`src/rtl/rx_downsampler.sv`:
```
// Receive-side decimator: picks one of OS samples per symbol, slices the sign and can auto-select
// the sampling phase as the one with the largest accumulated |x| over a 2^LOG2_WIN symbol window.
module rx_downsampler #(
  parameter int unsigned NBT_IN   = 8,
  parameter int unsigned NBF_IN   = 7,
  parameter int unsigned OS       = 4,
  parameter int unsigned LOG2_WIN = 10,
  localparam int unsigned PW      = (OS > 1) ? $clog2(OS) : 1
) (
  input  logic              clk,
  input  logic              i_reset,
  input  logic              i_en,
  input  logic [NBT_IN-1:0] i_is_data,
  input  logic              i_auto,
  input  logic [PW-1:0]     i_phase_man,
  output logic [NBT_IN-1:0] o_sample,
  output logic              o_sym,
  output logic              o_valid,
  output logic [PW-1:0]     o_phase,
  output logic              o_phase_upd
);

  localparam int unsigned MW = NBT_IN - 1;
  localparam int unsigned AW = MW + LOG2_WIN;
  localparam logic [PW-1:0] LastPhase = PW'(OS - 1);
  localparam logic [LOG2_WIN-1:0] LastSym = '1;

  if (OS < 2 || NBF_IN >= NBT_IN) begin : g_param_err
    $error("rx_downsampler: OS must be >= 2 and NBF_IN < NBT_IN");
  end

  logic [PW-1:0]       cnt_q, cnt_d;
  logic [PW-1:0]       phase_q, phase_d;
  logic [LOG2_WIN-1:0] sym_cnt_q, sym_cnt_d;
  logic                eval_q, eval_d;
  logic [AW-1:0]       acc_q [OS];
  logic [AW-1:0]       acc_d [OS];
  logic [NBT_IN-1:0]   sample_q, sample_d;
  logic                sym_q, sym_d;
  logic                valid_q, valid_d;
  logic                upd_q, upd_d;

  logic [PW-1:0]       phase_man;
  logic [PW-1:0]       phase_sel;
  logic [PW-1:0]       best;
  logic [AW-1:0]       best_val;
  logic [NBT_IN-1:0]   neg;
  logic [MW-1:0]       mag;

  // Widened compare so the clamp stays meaningful when OS is not a power of two.
  assign phase_man = ({1'b0, i_phase_man} > {1'b0, LastPhase}) ? LastPhase : i_phase_man;
  assign phase_sel = i_auto ? phase_q : phase_man;
  assign o_phase   = phase_sel;

  // Most-negative input has no positive counterpart; saturate it to the largest magnitude.
  always_comb begin
    neg = '0 - i_is_data;
    mag = i_is_data[MW-1:0];
    if (i_is_data[NBT_IN-1]) begin
      mag = (i_is_data[MW-1:0] == '0) ? '1 : neg[MW-1:0];
    end
  end

  // Strict greater-than keeps ties on the lowest index.
  always_comb begin
    best     = '0;
    best_val = acc_q[0];
    for (int unsigned i = 1; i < OS; i++) begin
      if (acc_q[i] > best_val) begin
        best_val = acc_q[i];
        best     = PW'(i);
      end
    end
  end

  always_comb begin
    cnt_d     = cnt_q;
    sym_cnt_d = sym_cnt_q;
    eval_d    = eval_q;
    phase_d   = phase_q;
    acc_d     = acc_q;
    sample_d  = sample_q;
    sym_d     = sym_q;
    valid_d   = 1'b0;
    upd_d     = 1'b0;
    if (i_en) begin
      cnt_d = (cnt_q == LastPhase) ? '0 : cnt_q + PW'(1);
      if (cnt_q == LastPhase) begin
        sym_cnt_d = sym_cnt_q + LOG2_WIN'(1);
        if (sym_cnt_q == LastSym) begin
          eval_d = 1'b1;
        end
      end
      if (cnt_q == phase_sel) begin
        sample_d = i_is_data;
        sym_d    = i_is_data[NBT_IN-1];
        valid_d  = 1'b1;
      end
      // eval_q is only ever pending on the first sample of a new window (cnt_q == 0).
      if (eval_q) begin
        eval_d  = 1'b0;
        phase_d = best;
        upd_d   = 1'b1;
        for (int unsigned i = 0; i < OS; i++) begin
          acc_d[i] = '0;
        end
        acc_d[0] = AW'(mag);
      end else begin
        for (int unsigned i = 0; i < OS; i++) begin
          if (PW'(i) == cnt_q) begin
            acc_d[i] = acc_q[i] + AW'(mag);
          end
        end
      end
    end
  end

  always_ff @(posedge clk) begin
    if (i_reset) begin
      cnt_q     <= '0;
      sym_cnt_q <= '0;
      eval_q    <= 1'b0;
      phase_q   <= '0;
      for (int unsigned i = 0; i < OS; i++) begin
        acc_q[i] <= '0;
      end
      sample_q  <= '0;
      sym_q     <= 1'b0;
      valid_q   <= 1'b0;
      upd_q     <= 1'b0;
    end else begin
      cnt_q     <= cnt_d;
      sym_cnt_q <= sym_cnt_d;
      eval_q    <= eval_d;
      phase_q   <= phase_d;
      acc_q     <= acc_d;
      sample_q  <= sample_d;
      sym_q     <= sym_d;
      valid_q   <= valid_d;
      upd_q     <= upd_d;
    end
  end

  assign o_sample    = sample_q;
  assign o_sym       = sym_q;
  assign o_valid     = valid_q;
  assign o_phase_upd = upd_q;

endmodule
```
`config.mk`:
```
export PLATFORM = asap7
export DESIGN_NAME = rx_downsampler
export DESIGN_NICKNAME = d
export VERILOG_FILES = /design/src/rtl/rx_downsampler.sv
export SDC_FILE = /design/constraint.sdc
export NUM_CORES = 1
export LEC_CHECK = 0
export BUFFER_PORTS_ARGS = -buffer_cell BUFx2_ASAP7_75t_R
export CORE_UTILIZATION = 63
export CORNER = TC
export CTS_CLUSTER_SIZE = 24
export DETAILED_ROUTE_END_ITERATION = 8
export HOLD_SLACK_MARGIN = 2.0
export PLACE_DENSITY = 0.83
export SLEW_MARGIN = 20
export SYNTH_ARGS = -nofsm -noshare
export SYNTH_HDL_FRONTEND = slang
export SYNTH_SLANG_ARGS = --single-unit
```
`constraint.sdc`:
```
# times in ps, capacitances in fF
create_clock -name clk -period 870 [get_ports clk]
set_clock_uncertainty 15 [all_clocks]
set_input_delay 43.5 -clock clk [delete_from_list [all_inputs] [get_ports clk]]
set_output_delay 43.5 -clock clk [all_outputs]
set_load 3 [all_outputs]
```
; Yosys cells after proc, flatten, opt, wreduce, memory -nomap -nowiden
; Index checks and enable logic that the tools add are counted.
[word_totals]
elab_cells = 62
reg_bits = 94
in_bits = 14
[op_classes]
n_bitwise = 1
n_eq_ne = 6
n_reduce_logical = 14
addsub = 7
mux = 19
magnitude_cmp = 3
[op_table]
columns = cell, n
row1 = $mux W17, 6
row2 = $add A17 B7 Y17, 4
row3 = $mux W68, 1
row4 = $gt A17 B17 Y1, 3
row5 = $mux W7, 2
row6 = $reduce_and A2 Y1, 7
row7 = $add A10 B1 Y10 const B, 1
row8 = $eq A10 B10 Y1 const B, 1
row9 = $mux W2, 4
row10 = $reduce_bool A2 Y1, 4
row11 = $logic_not A7 Y1, 1
row12 = $sub A1 B7 Y7 const A, 1
row13 = $mux W1, 6
row14 = $eq A2 B2 Y1 const A, 2
row15 = $add A2 B1 Y2 const B, 1
row16 = $eq A1 B2 Y1 const A, 1
row17 = $eq A2 B2 Y1, 1
row18 = $eq A2 B2 Y1 const B, 1
row19 = $logic_not A2 Y1, 1
row20 = $reduce_or A2 Y1, 1
row21 = $not A1 Y1, 1

; Longest topological paths before layout
; Gate-level depths: netlist of run 1.
[logic_depth]
ltp_word = 6
mapped_depth = 23
mapped_depth_nobuf = 22

; Least setup slack after synthesis of run 1
; Ideal clock, no wire load.
[synth_path]
kind = input port to flip-flop
start = input i_is_data[2]
end = register acc_q[66] (netlist bit)
required_ps = 837.8
setup_time_ps = 17.2
slack_ps = 110.8
path_stages = 22
path_buffers = 1
arrival_ps = 727.0
path_cell_list = OR3x1 > OR3x1 > OR4x1 > BUFx2 > AND2x2 > NOR2x1 > FAx1 > INVx1 > FAx1 > FAx1 > INVx1 > MAJx2 > MAJx2 > FAx1 > INVx1 > OR3x1 > OR3x1 > OR3x1 > OR3x1 > OR2x2 > XOR2x2 > AND2x2
[synth_via]
elab_chain_cells = 6
word_cells_on_any_way = 7
[synth_rtl]
columns = item, line_no
row1 = "start, declared", 13  ; input logic [NBT_IN-1:0] i_is_data,
row2 = $sub A1 B7 Y7 or $logic_not A7 Y1 (tied branches), "57, 60"
row3 = $mux W7, 60  ; mag = (i_is_data[MW-1:0] == '0) ? '1 : neg[MW-1:0];
row4 = $mux W7 (*), 59  ; if (i_is_data[NBT_IN-1]) begin
row5 = $add A17 B7 Y17 (*), 111  ; acc_d[i] = acc_q[i] + AW'(mag);
row6 = $mux W17 (*), 110  ; if (PW'(i) == cnt_q) begin
row7 = $mux W68 (*), 100  ; if (eval_q) begin
row8 = "end signal, assigned by index", 125  ; acc_q[i] <= '0;
row9 = "end signal, assigned", 136  ; acc_q <= acc_d;
row10 = "end, declared", 36  ; logic [AW-1:0] acc_q [OS];
; Every way passes the cells marked *; elsewhere a longest branch is shown, timed or not. The select of a mux whose other input is x is not followed.
; A chain may end at the register's enable or synchronous reset.

; Worst setup path after layout of run 1
[layout_path]
start = register acc_q[54] (netlist bit)
end = register phase_q[0]
[layout_via]
elab_chain_cells = 6
word_cells_on_any_way = 8
[layout_rtl]
columns = item, line_no
row1 = $gt A17 B17 Y1, 69  ; if (acc_q[i] > best_val) begin
row2 = $mux W17, 69
row3 = $gt A17 B17 Y1, 69
row4 = $mux W17, 69
row5 = $gt A17 B17 Y1, 69
row6 = $mux W2 (*), 69
row7 = "end signal, assigned", 135  ; phase_q <= phase_d;
row8 = "end, declared", 33  ; logic [PW-1:0] phase_q, phase_d;
; Every way passes the cells marked *; elsewhere a longest branch is shown, timed or not.

==> results.json, run 1 <==
{
  "synthTopCellsByCount": "INVx1 (99), DFFHQNx1 (93), NAND2x1 (73)",
  "routed_wl_mm": 1.97,
  "cp-start-kind": "flop",
  "cts.sinks": 93,
  "run_status": "complete, no violations",
  "coreArea_um2": 169,
  "rsz0062_at_grt": "false",
  "final_core_util_pct": 66.3,
  "critPathMaxFanout": 18,
  "critPathBufInv": 2,
  "critPathCaptureType": "flop",
  "routedWlPerCell_um": 1.98,
  "drt_first_pass_iters": 4,
  "clk_latency_ps": 68,
  "routed-wl-m4_um": 178,
  "slowest_delay_ps": 82,
  "ant_nets": 0,
  "crit_chain": "XNOR2x2 -> OA211x2 -> OA211x2 -> OA31x2 -> OAI21x1 -> BUFx3 -> AO21x1 -> OA211x2 -> AND4x1 -> AND4x1 -> AO211x2 -> BUFx3 -> AO221x1 -> AOI21x1 -> OR5x1 -> OR4x1 -> OR3x1 -> OA31x2 -> OA21x2",
  "ys.flop_type": "DFFHQNx1",
  "io_pins": 27,
  "nNetsFinal": 923,
  "setup_viol": 0,
  "finalHoldViolCount": 0,
  "layout_min_cycle_time_ps": 799,
  "critPathMostFrequentCell": "OA211x2",
  "portBuffers": 26,
  "crit_family": "compound AO/OA/AOI/OAI gates",
  "reg2reg_depth": 19,
  "min_period_over_period_pct": 91.8,
  "clockBufferDepth": 2,
  "grt_max_degree": 45,
  "netlist_instances": 895,
  "cts_tree": "done",
  "syn_area_um2": 108,
  "criticalPathCategory": "flop to flop",
  "grt_pass1_wl_mm": 3.19,
  "globalRouteOverflowTotal": 0,
  "grt.busiest_layer": "M2",
  "dieWidth_um": 15.1,
  "yosysTopAreaCell": "DFFHQNx1",
  "irDropWorstVdd_mv": 1.55,
  "wl_m2_um": 791,
  "cp_data_arrival_time_ps": 851,
  "fin_tns_setup_ps": 0,
  "cp.depth": 19,
  "drive_gt1_share_pct": 34.1,
  "crit_end": "phase_q[0]$_SDFFE_PP0P_",
  "cts-buffers-inserted": 9,
  "slowest_stage": "DFFHQNx1",
  "r2r_setup_slack_ps": 71,
  "tightest_slew_ps": 172,
  "synth.distinct_cells": 44,
  "dp_hpwl_mm": 1.50,
  "grt_util_all_layers_pct": 10.6,
  "max_freq_ghz": 1.25,
  "yosysMostFrequentCell": "INVx1",
  "vias_per_cell": 7.82,
  "finalMaxSlewViolations": 0,
  "wl_m3_um": 958,
  "grt_pass1_vias": 6874,
  "avgSynthCellArea_um2": 0.120,
  "p_leak_uw": 0.106,
  "hold_slack_ps": 6.15,
  "diodes": 0,
  "die_y_um": 15.1,
  "cts.repair.resized": 0,
  "finalPower_uw": 474,
  "dieArea_um2": 227,
  "m4_usage_pct": 1.58,
  "crit_required_ps": 923,
  "ys_seq_elements": 93,
  "syn_nets": 923,
  "crit_path_start": "acc_q[54]$_SDFFE_PP0P_",
  "drc": 0,
  "m2_usage_pct": 26.6,
  "relSlewSlack_pct": 46.3,
  "initial_utilization_pct": 63.8,
  "synth_top_area_share_pct": 25.2,
  "worstHoldStart": "i_reset",
  "drtIter0Drc": 170,
  "h-tree-depth": 3,
  "cap_viol_max_count": 0,
  "rows": 48,
  "yosys-top-cells-area": "DFFHQNx1 (25%), NAND2x1 (5.9%), OA211x2 (5.6%), XNOR2x2 (5.2%), AND3x1 (5.2%)",
  "async_flop_share_pct": 0,
  "dr_total_vias": 7781,
  "reg2reg_from": "acc_q[54]$_SDFFE_PP0P_",
  "grt.m3_usage_pct": 20.9,
  "final_area_um2": 112,
  "reg2reg_to": "phase_q[0]$_SDFFE_PP0P_",
  "cts_root_buffer": "BUFx4",
  "worstHoldPathType": "primary input to flop",
  "synth-warning-count": 1,
  "clkTransAtPathRegs_ps": 33,
  "dpl_cell_area_um2": 108,
  "syn_to_final_growth_pct": 4.01,
  "gp_congestion": 0.595,
  "power.density_nw_per_um2": 4240,
  "ys_seq_area_share_pct": 25.2
}
cell families (layout without fill, tap and decap cells):
family	Yosys count	after routing	share of synthesized area [%]
adders and majority gates	37	37	5.46
DFF	93	93	25.2
xor gates and xnor gates	49	49	7.40
AOI/OAI and AO/OA	233	233	25.3
buffers and inverters	153	157	8.27
and+or+nand+nor	330	330	28.4
cell usage in the layout, fill, tap and decap left out, types with 3 or more instances in the layout:
cell	Yosys	layout
AOI21x1	16	16
FAx1	14	14
NOR3x1	3	3
OAI22x1	4	4
AND4x1	11	11
NAND2x1	73	73
OR4x1	9	9
BUFx4	0	9
OR3x1	55	55
INVx1	99	99
BUFx24	0	3
AOI211x1	6	6
AO21x1	58	58
AND3x1	64	64
AO32x1	9	9
DFFHQNx1	93	93
AND2x2	56	56
AO22x1	13	13
AO211x2	5	5
OAI21x1	26	26
OA211x2	52	52
AND5x2	4	4
MAJx2	23	23
OA21x2	25	25
BUFx3	8	8
XNOR2x1	7	7
BUFx2	39	36
XOR2x2	7	7
XNOR2x2	35	35
AO221x1	4	4
NOR2x1	22	22
OR2x2	27	27
report_power, final:
part / internal [µW] / switching [µW]
Sequential: 132 / 5.82
Combinational: 113 / 119
Clock: 59.6 / 45.0
area by class of cell:
cell class	instances	area [µm²]
well taps	96	2.80
repair buffers	43	3.25
fillers	906	56.8
flip-flops and latches	93	27.1
multi-input cells	649	71.6
inverters	99	4.33
clock buffers	14	2.51
clock inverters	1	0.321
tightest hold or removal path: stages:
cell     delay (ps)
BUFx2            13
BUFx2            35
AOI21x1          14
routing by layer:
metal	part of all wire, %	vias to the layer above
M2	40	4253
M6	0	0
M5	2.1	0
M7	0	-
M3	49	420
M1	-	3064
M4	9.0	44
per-stage QoR:
step / instances / setup slack, ps
final: 995 / 71.4
after global routing: 995 / 44.9
after CTS: 995 / 74.2
after detailed placement: 971 / 46.7
after global placement: 971 / 55.0
after floorplan: 895 / 111
state kept, by name (all words and copies together) (netlist names):
signal and cells:
cnt_q 2, sym_cnt_q 10, eval_q 1, acc_q 68, o_phase_upd 1, phase_q 2
o_sample 8, o_valid 1
how the worst min path moves through the flow:
stage,cells past startpoint,to
6_report,3,acc_q[5]$_SDFFE_PP0P_
5_1_grt,3,acc_q[5]$_SDFFE_PP0P_
3_5_place_dp,2,sym_cnt_q[7]$_SDFFE_PP0P_
4_1_cts,3,acc_q[5]$_SDFFE_PP0P_
2_1_floorplan,1,o_sample[0]$_SDFFE_PP0P_
3_3_place_gp,2,sym_cnt_q[9]$_SDFFE_PP0P_
what timing repair did:
| item | CTS | global route |
|---|---|---|
| endpoints found under the setup margin | 0 | 0 |
| hold buffers | 9 | 0 |
| setup buffers | 0 | 0 |
| endpoints found under the hold margin | 18 | 0 |
Note: power is estimated with default switching activity, not from simulation.
==> run 2, diff against run 1 <==
--- a/config.mk
+++ b/config.mk
@@ -6,12 +6,14 @@
 export NUM_CORES = 1
 export LEC_CHECK = 0
 export BUFFER_PORTS_ARGS = -buffer_cell BUFx2_ASAP7_75t_R
-export CORE_UTILIZATION = 63
+export CELL_PAD_IN_SITES_DETAIL_PLACEMENT = 1
+export CELL_PAD_IN_SITES_GLOBAL_PLACEMENT = 1
+export CORE_UTILIZATION = 45
 export CORNER = TC
 export CTS_CLUSTER_SIZE = 24
 export DETAILED_ROUTE_END_ITERATION = 8
 export HOLD_SLACK_MARGIN = 2.0
-export PLACE_DENSITY = 0.83
+export PLACE_DENSITY_LB_ADDON = 0.3
 export SLEW_MARGIN = 20
 export SYNTH_ARGS = -nofsm -noshare
 export SYNTH_HDL_FRONTEND = slang
==> results.json, run 2 (synthesis results as in run 1) <==
{
  "cts_tree": "done",
  "clockBufferDepth": 2,
  "dp_cells": 984,
  "run_status": "complete, no violations",
  "grt_util_all_layers_pct": 9.01,
  "layout_commonest_cell": "INVx1",
  "finalMaxSlewViolations": 0,
  "min_period_over_period_pct": 93.9,
  "max_freq_ghz": 1.22,
  "nNetsFinal": 921,
  "worstHoldPathType": "primary input to flop",
  "clkTransAtPathRegs_ps": 34,
  "final_cell_mix": "INVx1 (99), DFFHQNx1 (93), NAND2x1 (73)",
  "cts.sinks": 93,
  "drt_first_pass_iters": 3,
  "cp-start-kind": "flop",
  "reg2reg_depth": 18,
  "initial_utilization_pct": 46.2,
  "cts_root_buffer": "BUFx4",
  "fin_cells": 1010,
  "wl_m3_mm": 1.07,
  "grt_pass1_vias": 7167,
  "critPathMaxFanout": 26,
  "regMostFlops": "acc_q",
  "die_y_um": 17.5,
  "cts-buffers-inserted": 9,
  "cap_viol_max_count": 0,
  "fin_tns_setup_ps": 0,
  "criticalPathCategory": "flop to flop",
  "crit_required_ps": 925,
  "power.density_nw_per_um2": 4100,
  "tightest_slew_ps": 184,
  "largest_reg_flops": 68,
  "dieWidth_um": 17.5,
  "syn_to_final_growth_pct": 3.94,
  "cp_data_arrival_time_ps": 872,
  "irDropWorstVdd_mv": 1.29,
  "dieArea_um2": 305,
  "relSlewSlack_pct": 42.5,
  "h-tree-depth": 3,
  "finalPower_uw": 459,
  "io_pins": 27,
  "setup_viol": 0,
  "routedWlPerCell_um": 2.24,
  "dr_total_vias": 7846,
  "routed-wl-m4_um": 146,
  "grt_pass1_wl_mm": 3.58,
  "dp_hpwl_mm": 1.73,
  "min_delay_path_depth": 3,
  "globalRouteOverflowTotal": 0,
  "drive_gt1_share_pct": 34.1,
  "rows": 56,
  "coreArea_um2": 233,
  "portBuffers": 26,
  "p_leak_uw": 0.104,
  "rsz0062_at_grt": "false",
  "wl_m2_mm": 1.00,
  "layout_min_cycle_time_ps": 817,
  "gp_congestion": 0.575,
  "drc": 0,
  "finalHoldViolCount": 0,
  "critPathCaptureType": "flop",
  "vias_per_cell": 7.77,
  "clk_latency_ps": 70,
  "ant_nets": 0,
  "grt_max_degree": 45,
  "routed_wl_mm": 2.26,
  "diodes": 0,
  "drtIter0Drc": 104,
  "cts_setup_buffers": 0,
  "hold_slack_ps": 4.27
}
## run 2: final timing paths
kind | start | endpoint | slack [ps]
max | acc_q[48]$_SDFFE_PP0P_ | phase_q[0]$_SDFFE_PP0P_ | 53
min | i_reset | acc_q[5]$_SDFFE_PP0P_ | 4
max reg2reg | acc_q[48]$_SDFFE_PP0P_ | phase_q[0]$_SDFFE_PP0P_ | 53
min reg2reg | sym_cnt_q[6]$_SDFFE_PP0P_ | sym_cnt_q[6]$_SDFFE_PP0P_ | 50
## run 2: per-layer routing
layer	up-vias	GRT usage [%]	share of wire [%]
M1	3060	-	-
M2	4447	23.1	44
M3	297	17.4	47
M4	42	1.51	6.5
M5	0	1.82	1.8
M6	0	0	0
M7	-	0	0
## run 2: area by class of cell
class                           instances  area [µm²]
Clock inverter                          6        1.12
Timing Repair Buffer                   41        3.06
Tap cell                              112        3.27
Fill cell                            1613         121
Multi-Input combinational cell        649        71.6
Clock buffer                           10        1.36
Inverter                               99        4.33
Sequential cell                        93        27.1
## run 2: stage by stage
stage / setup slack (ps) / cell area, µm² / utilization [%]
after detailed placement: 40.7 / 109 / 46.7
after global routing: 29.8 / 112 / 48.1
after global placement: 45.5 / 109 / 46.7
after floorplan: 111 / 108 / -
after CTS: 55.3 / 112 / 48.0
final: 52.9 / 112 / 48.1
## run 2: where the power goes
group          switching, µW  total, µW  internal, µW
registers               5.85        138           132
clock network           53.0       88.5          35.4
logic                    120        233           113
total                    179        459           280
## run 2: critical path: stages (launching register included)
cell      delay (ps)
DFFHQNx1          86
XNOR2x1           35
AND4x1            38
AND5x2            39
OA31x2            61
OAI21x1           22
BUFx3             33
AO21x2            34
XNOR2x2           33
AND5x2            45
AO221x1           35
AO211x2           74
NAND2x2           47
OA211x2           49
OR5x1             45
OR4x1             33
OR3x1             29
OA31x2            29
OA21x2            25
## run 2: repair_timing
| item | 4_1_cts | 5_1_grt |
|---|---|---|
| endpoints found under the hold margin | 18 | 1 |
| hold buffers | 9 | 1 |
| resized for setup | 0 | 0 |
==> run 3, diff against run 2 <==
--- a/config.mk
+++ b/config.mk
@@ -5,6 +5,7 @@
 export SDC_FILE = /design/constraint.sdc
 export NUM_CORES = 1
 export LEC_CHECK = 0
+export ABC_AREA = 1
 export BUFFER_PORTS_ARGS = -buffer_cell BUFx2_ASAP7_75t_R
 export CELL_PAD_IN_SITES_DETAIL_PLACEMENT = 1
 export CELL_PAD_IN_SITES_GLOBAL_PLACEMENT = 1
==> results.json, run 3 <==
{
  "cts_tree": "done",
  "largest_reg_flops": 68,
  "min_period_over_period_pct": 89.9,
  "portBuffers": 26,
  "final_core_util_pct": 47.9,
  "layout_commonest_cell": "NAND2x1",
  "num-fill-cells": 1971,
  "critPathCaptureType": "flop",
  "drtIter0Drc": 127,
  "ctsHoldBuffers": 11,
  "yosysMostFrequentCell": "NAND2x1",
  "dieArea_um2": 346,
  "ant_nets": 0,
  "synth.distinct_cells": 39,
  "yosys-top-cells-area": "DFFHQNx1 (22%), NAND2x1 (14%), NOR2x1 (9.2%), AOI21x1 (9.2%), INVx1 (5.9%)",
  "dp_hpwl_mm": 2.15,
  "cts_setup_buffers": 0,
  "irDropWorstVdd_mv": 1.28,
  "fin_tns_setup_ps": 0,
  "worstHoldPathType": "primary input to flop",
  "relSlewSlack_pct": 43.8,
  "cp-start-kind": "flop",
  "syn_nets": 1152,
  "clockBufferDepth": 2,
  "drt_first_pass_iters": 3,
  "dieWidth_um": 18.6,
  "yosysTopAreaCell": "DFFHQNx1",
  "synthTopCellsByCount": "NAND2x1 (199), INVx1 (168), NOR2x1 (131)",
  "power.density_nw_per_um2": 4170,
  "vias_per_cell": 6.91,
  "p_leak_uw": 0.116,
  "dr_total_vias": 8799,
  "routed_wl_mm": 2.65,
  "setup_viol": 0,
  "ys_seq_area_share_pct": 21.8,
  "globalRouteOverflowTotal": 0,
  "crit_required_ps": 911,
  "reg2reg_to": "phase_q[1]$_SDFFE_PP0P_",
  "h-tree-depth": 3,
  "cts.sinks": 93,
  "critPathMaxFanout": 26,
  "final_area_um2": 131,
  "gp_congestion": 0.568,
  "clkTransAtPathRegs_ps": 37,
  "rsz0062_at_grt": "false",
  "drive_gt1_share_pct": 18.8,
  "holdPathEnd": "o_sample[4]$_SDFFE_PP0P_",
  "nNetsFinal": 1175,
  "initial_utilization_pct": 45.5,
  "layout_min_cycle_time_ps": 782,
  "regArea_um2": 27.1,
  "reg2reg_from": "acc_q[38]$_SDFFE_PP0P_",
  "cts-buffers-inserted": 9,
  "reg2reg_depth": 27,
  "drc": 0,
  "multi_input_area_um2": 85.7,
  "critPathBufInv": 4,
  "max_freq_ghz": 1.28,
  "avgSynthCellArea_um2": 0.110,
  "routedWlPerCell_um": 2.08,
  "ys.flop_type": "DFFHQNx1",
  "rows": 61,
  "die_y_um": 18.6,
  "cp_data_arrival_time_ps": 823,
  "slowest_delay_ps": 91,
  "ys_seq_elements": 93,
  "clk_latency_ps": 70,
  "synth_top_area_share_pct": 21.8,
  "finalMaxSlewViolations": 0,
  "cts_root_buffer": "BUFx4",
  "run_status": "complete, no violations",
  "syn_area_um2": 124,
  "crit_family": "simple AND/OR/NAND/NOR gates",
  "coreArea_um2": 273,
  "cts.repair.resized": 0,
  "finalHoldViolCount": 0,
  "cap_viol_max_count": 0,
  "netlist_instances": 1124,
  "grt_pass1_vias": 8643,
  "criticalPathCategory": "flop to flop",
  "diodes": 0,
  "tightest_slew_ps": 180,
  "async_flop_share_pct": 0,
  "io_pins": 27,
  "syn_to_final_growth_pct": 5.34,
  "min_delay_path_depth": 3,
  "regMostFlops": "acc_q",
  "final_cell_mix": "NAND2x1 (199), INVx1 (168), NOR2x1 (131)",
  "dpl_cell_area_um2": 127,
  "slowest_stage": "DFFHQNx1",
  "worstHoldStart": "i_is_data[4]",
  "grt_pass1_wl_mm": 4.27,
  "grt_max_degree": 37,
  "grt_util_all_layers_pct": 9.57,
  "synth-warning-count": 1,
  "r2r_setup_slack_ps": 88
}
-- run 3: cell types whose count changed in the layout (fill, tap and decap cells not counted), moves of 11 or more --
cell,before,now
OR2x2,27,3
XOR2x2,7,25
XNOR2x2,35,9
NOR2x1,22,131
OR3x1,55,14
AOI21x1,16,98
NAND2x1,73,199
OA211x2,52,12
MAJx2,23,11
AND2x2,56,37
OAI21x1,26,46
INVx1,99,168
AND4x1,11,0
-- run 3: how the worst max path moves through the flow --
stage                            from                 endpoint  cells past startpoint
2_1_floorplan            i_is_data[3]   acc_q[33]$_SDFFE_PP0P_                     23
3_3_place_gp   acc_q[38]$_SDFFE_PP0P_  phase_q[0]$_SDFFE_PP0P_                     27
3_5_place_dp   acc_q[38]$_SDFFE_PP0P_  phase_q[1]$_SDFFE_PP0P_                     27
4_1_cts        acc_q[38]$_SDFFE_PP0P_  phase_q[1]$_SDFFE_PP0P_                     27
5_1_grt        acc_q[38]$_SDFFE_PP0P_  phase_q[1]$_SDFFE_PP0P_                     27
6_report       acc_q[38]$_SDFFE_PP0P_  phase_q[1]$_SDFFE_PP0P_                     27
-- run 3: stage by stage --
stage | power [µW] | worst slack (ps) | hold slack, ps | std cells
floorplan | 434 | 185 | 31.8 | 1124
global placement | 457 | 105 | 52.9 | 1242
detailed placement | 460 | 89.4 | 55.0 | 1242
CTS | 547 | 85.6 | 2.42 | 1269
global route | 566 | 47.8 | 2.15 | 1274
finish | 546 | 88.3 | 5.91 | 1274
-- run 3: area by class of cell --
class,count,share of cell area (%)
clock buffer,10,1.04
multi-input combinational,819,65.5
sequential,93,20.7
inverter,176,6.01
clock inverter,6,1.14
timing repair buffer,48,2.85
tap,122,2.72
-- run 3: cells by family after synthesis --
| group | count (synthesis) | synth area share, % |
|---|---|---|
| XOR/XNOR | 39 | 5.10 |
| AND/OR/NAND/NOR | 490 | 36.8 |
| flip-flops | 93 | 21.8 |
| buffers and inverters | 212 | 9.15 |
| adder cells (fa/ha/maj) | 25 | 3.46 |
| AO/OA/AOI/OAI | 265 | 23.6 |
-- run 3: worst min-delay path: stages --
cell	delay [ps]
BUFx2	15
BUFx2	21
OA211x2	31
-- run 3: routing by layer --
layer / routed length (µm) / track usage, % / up-vias
M2: 1110 / 21.7 / 4957
M3: 1420 / 21.6 / 227
M7: 0 / 0 / -
M4: 106 / 1.45 / 22
M6: 0 / 0 / 0
M1: - / - / 3593
M5: 18 / 1.13 / 0
-- run 3: power by group --
part / switching [µW] / internal (µW)
sequential: 6.22 / 131
combinational: 211 / 108
clock: 54.7 / 35.4
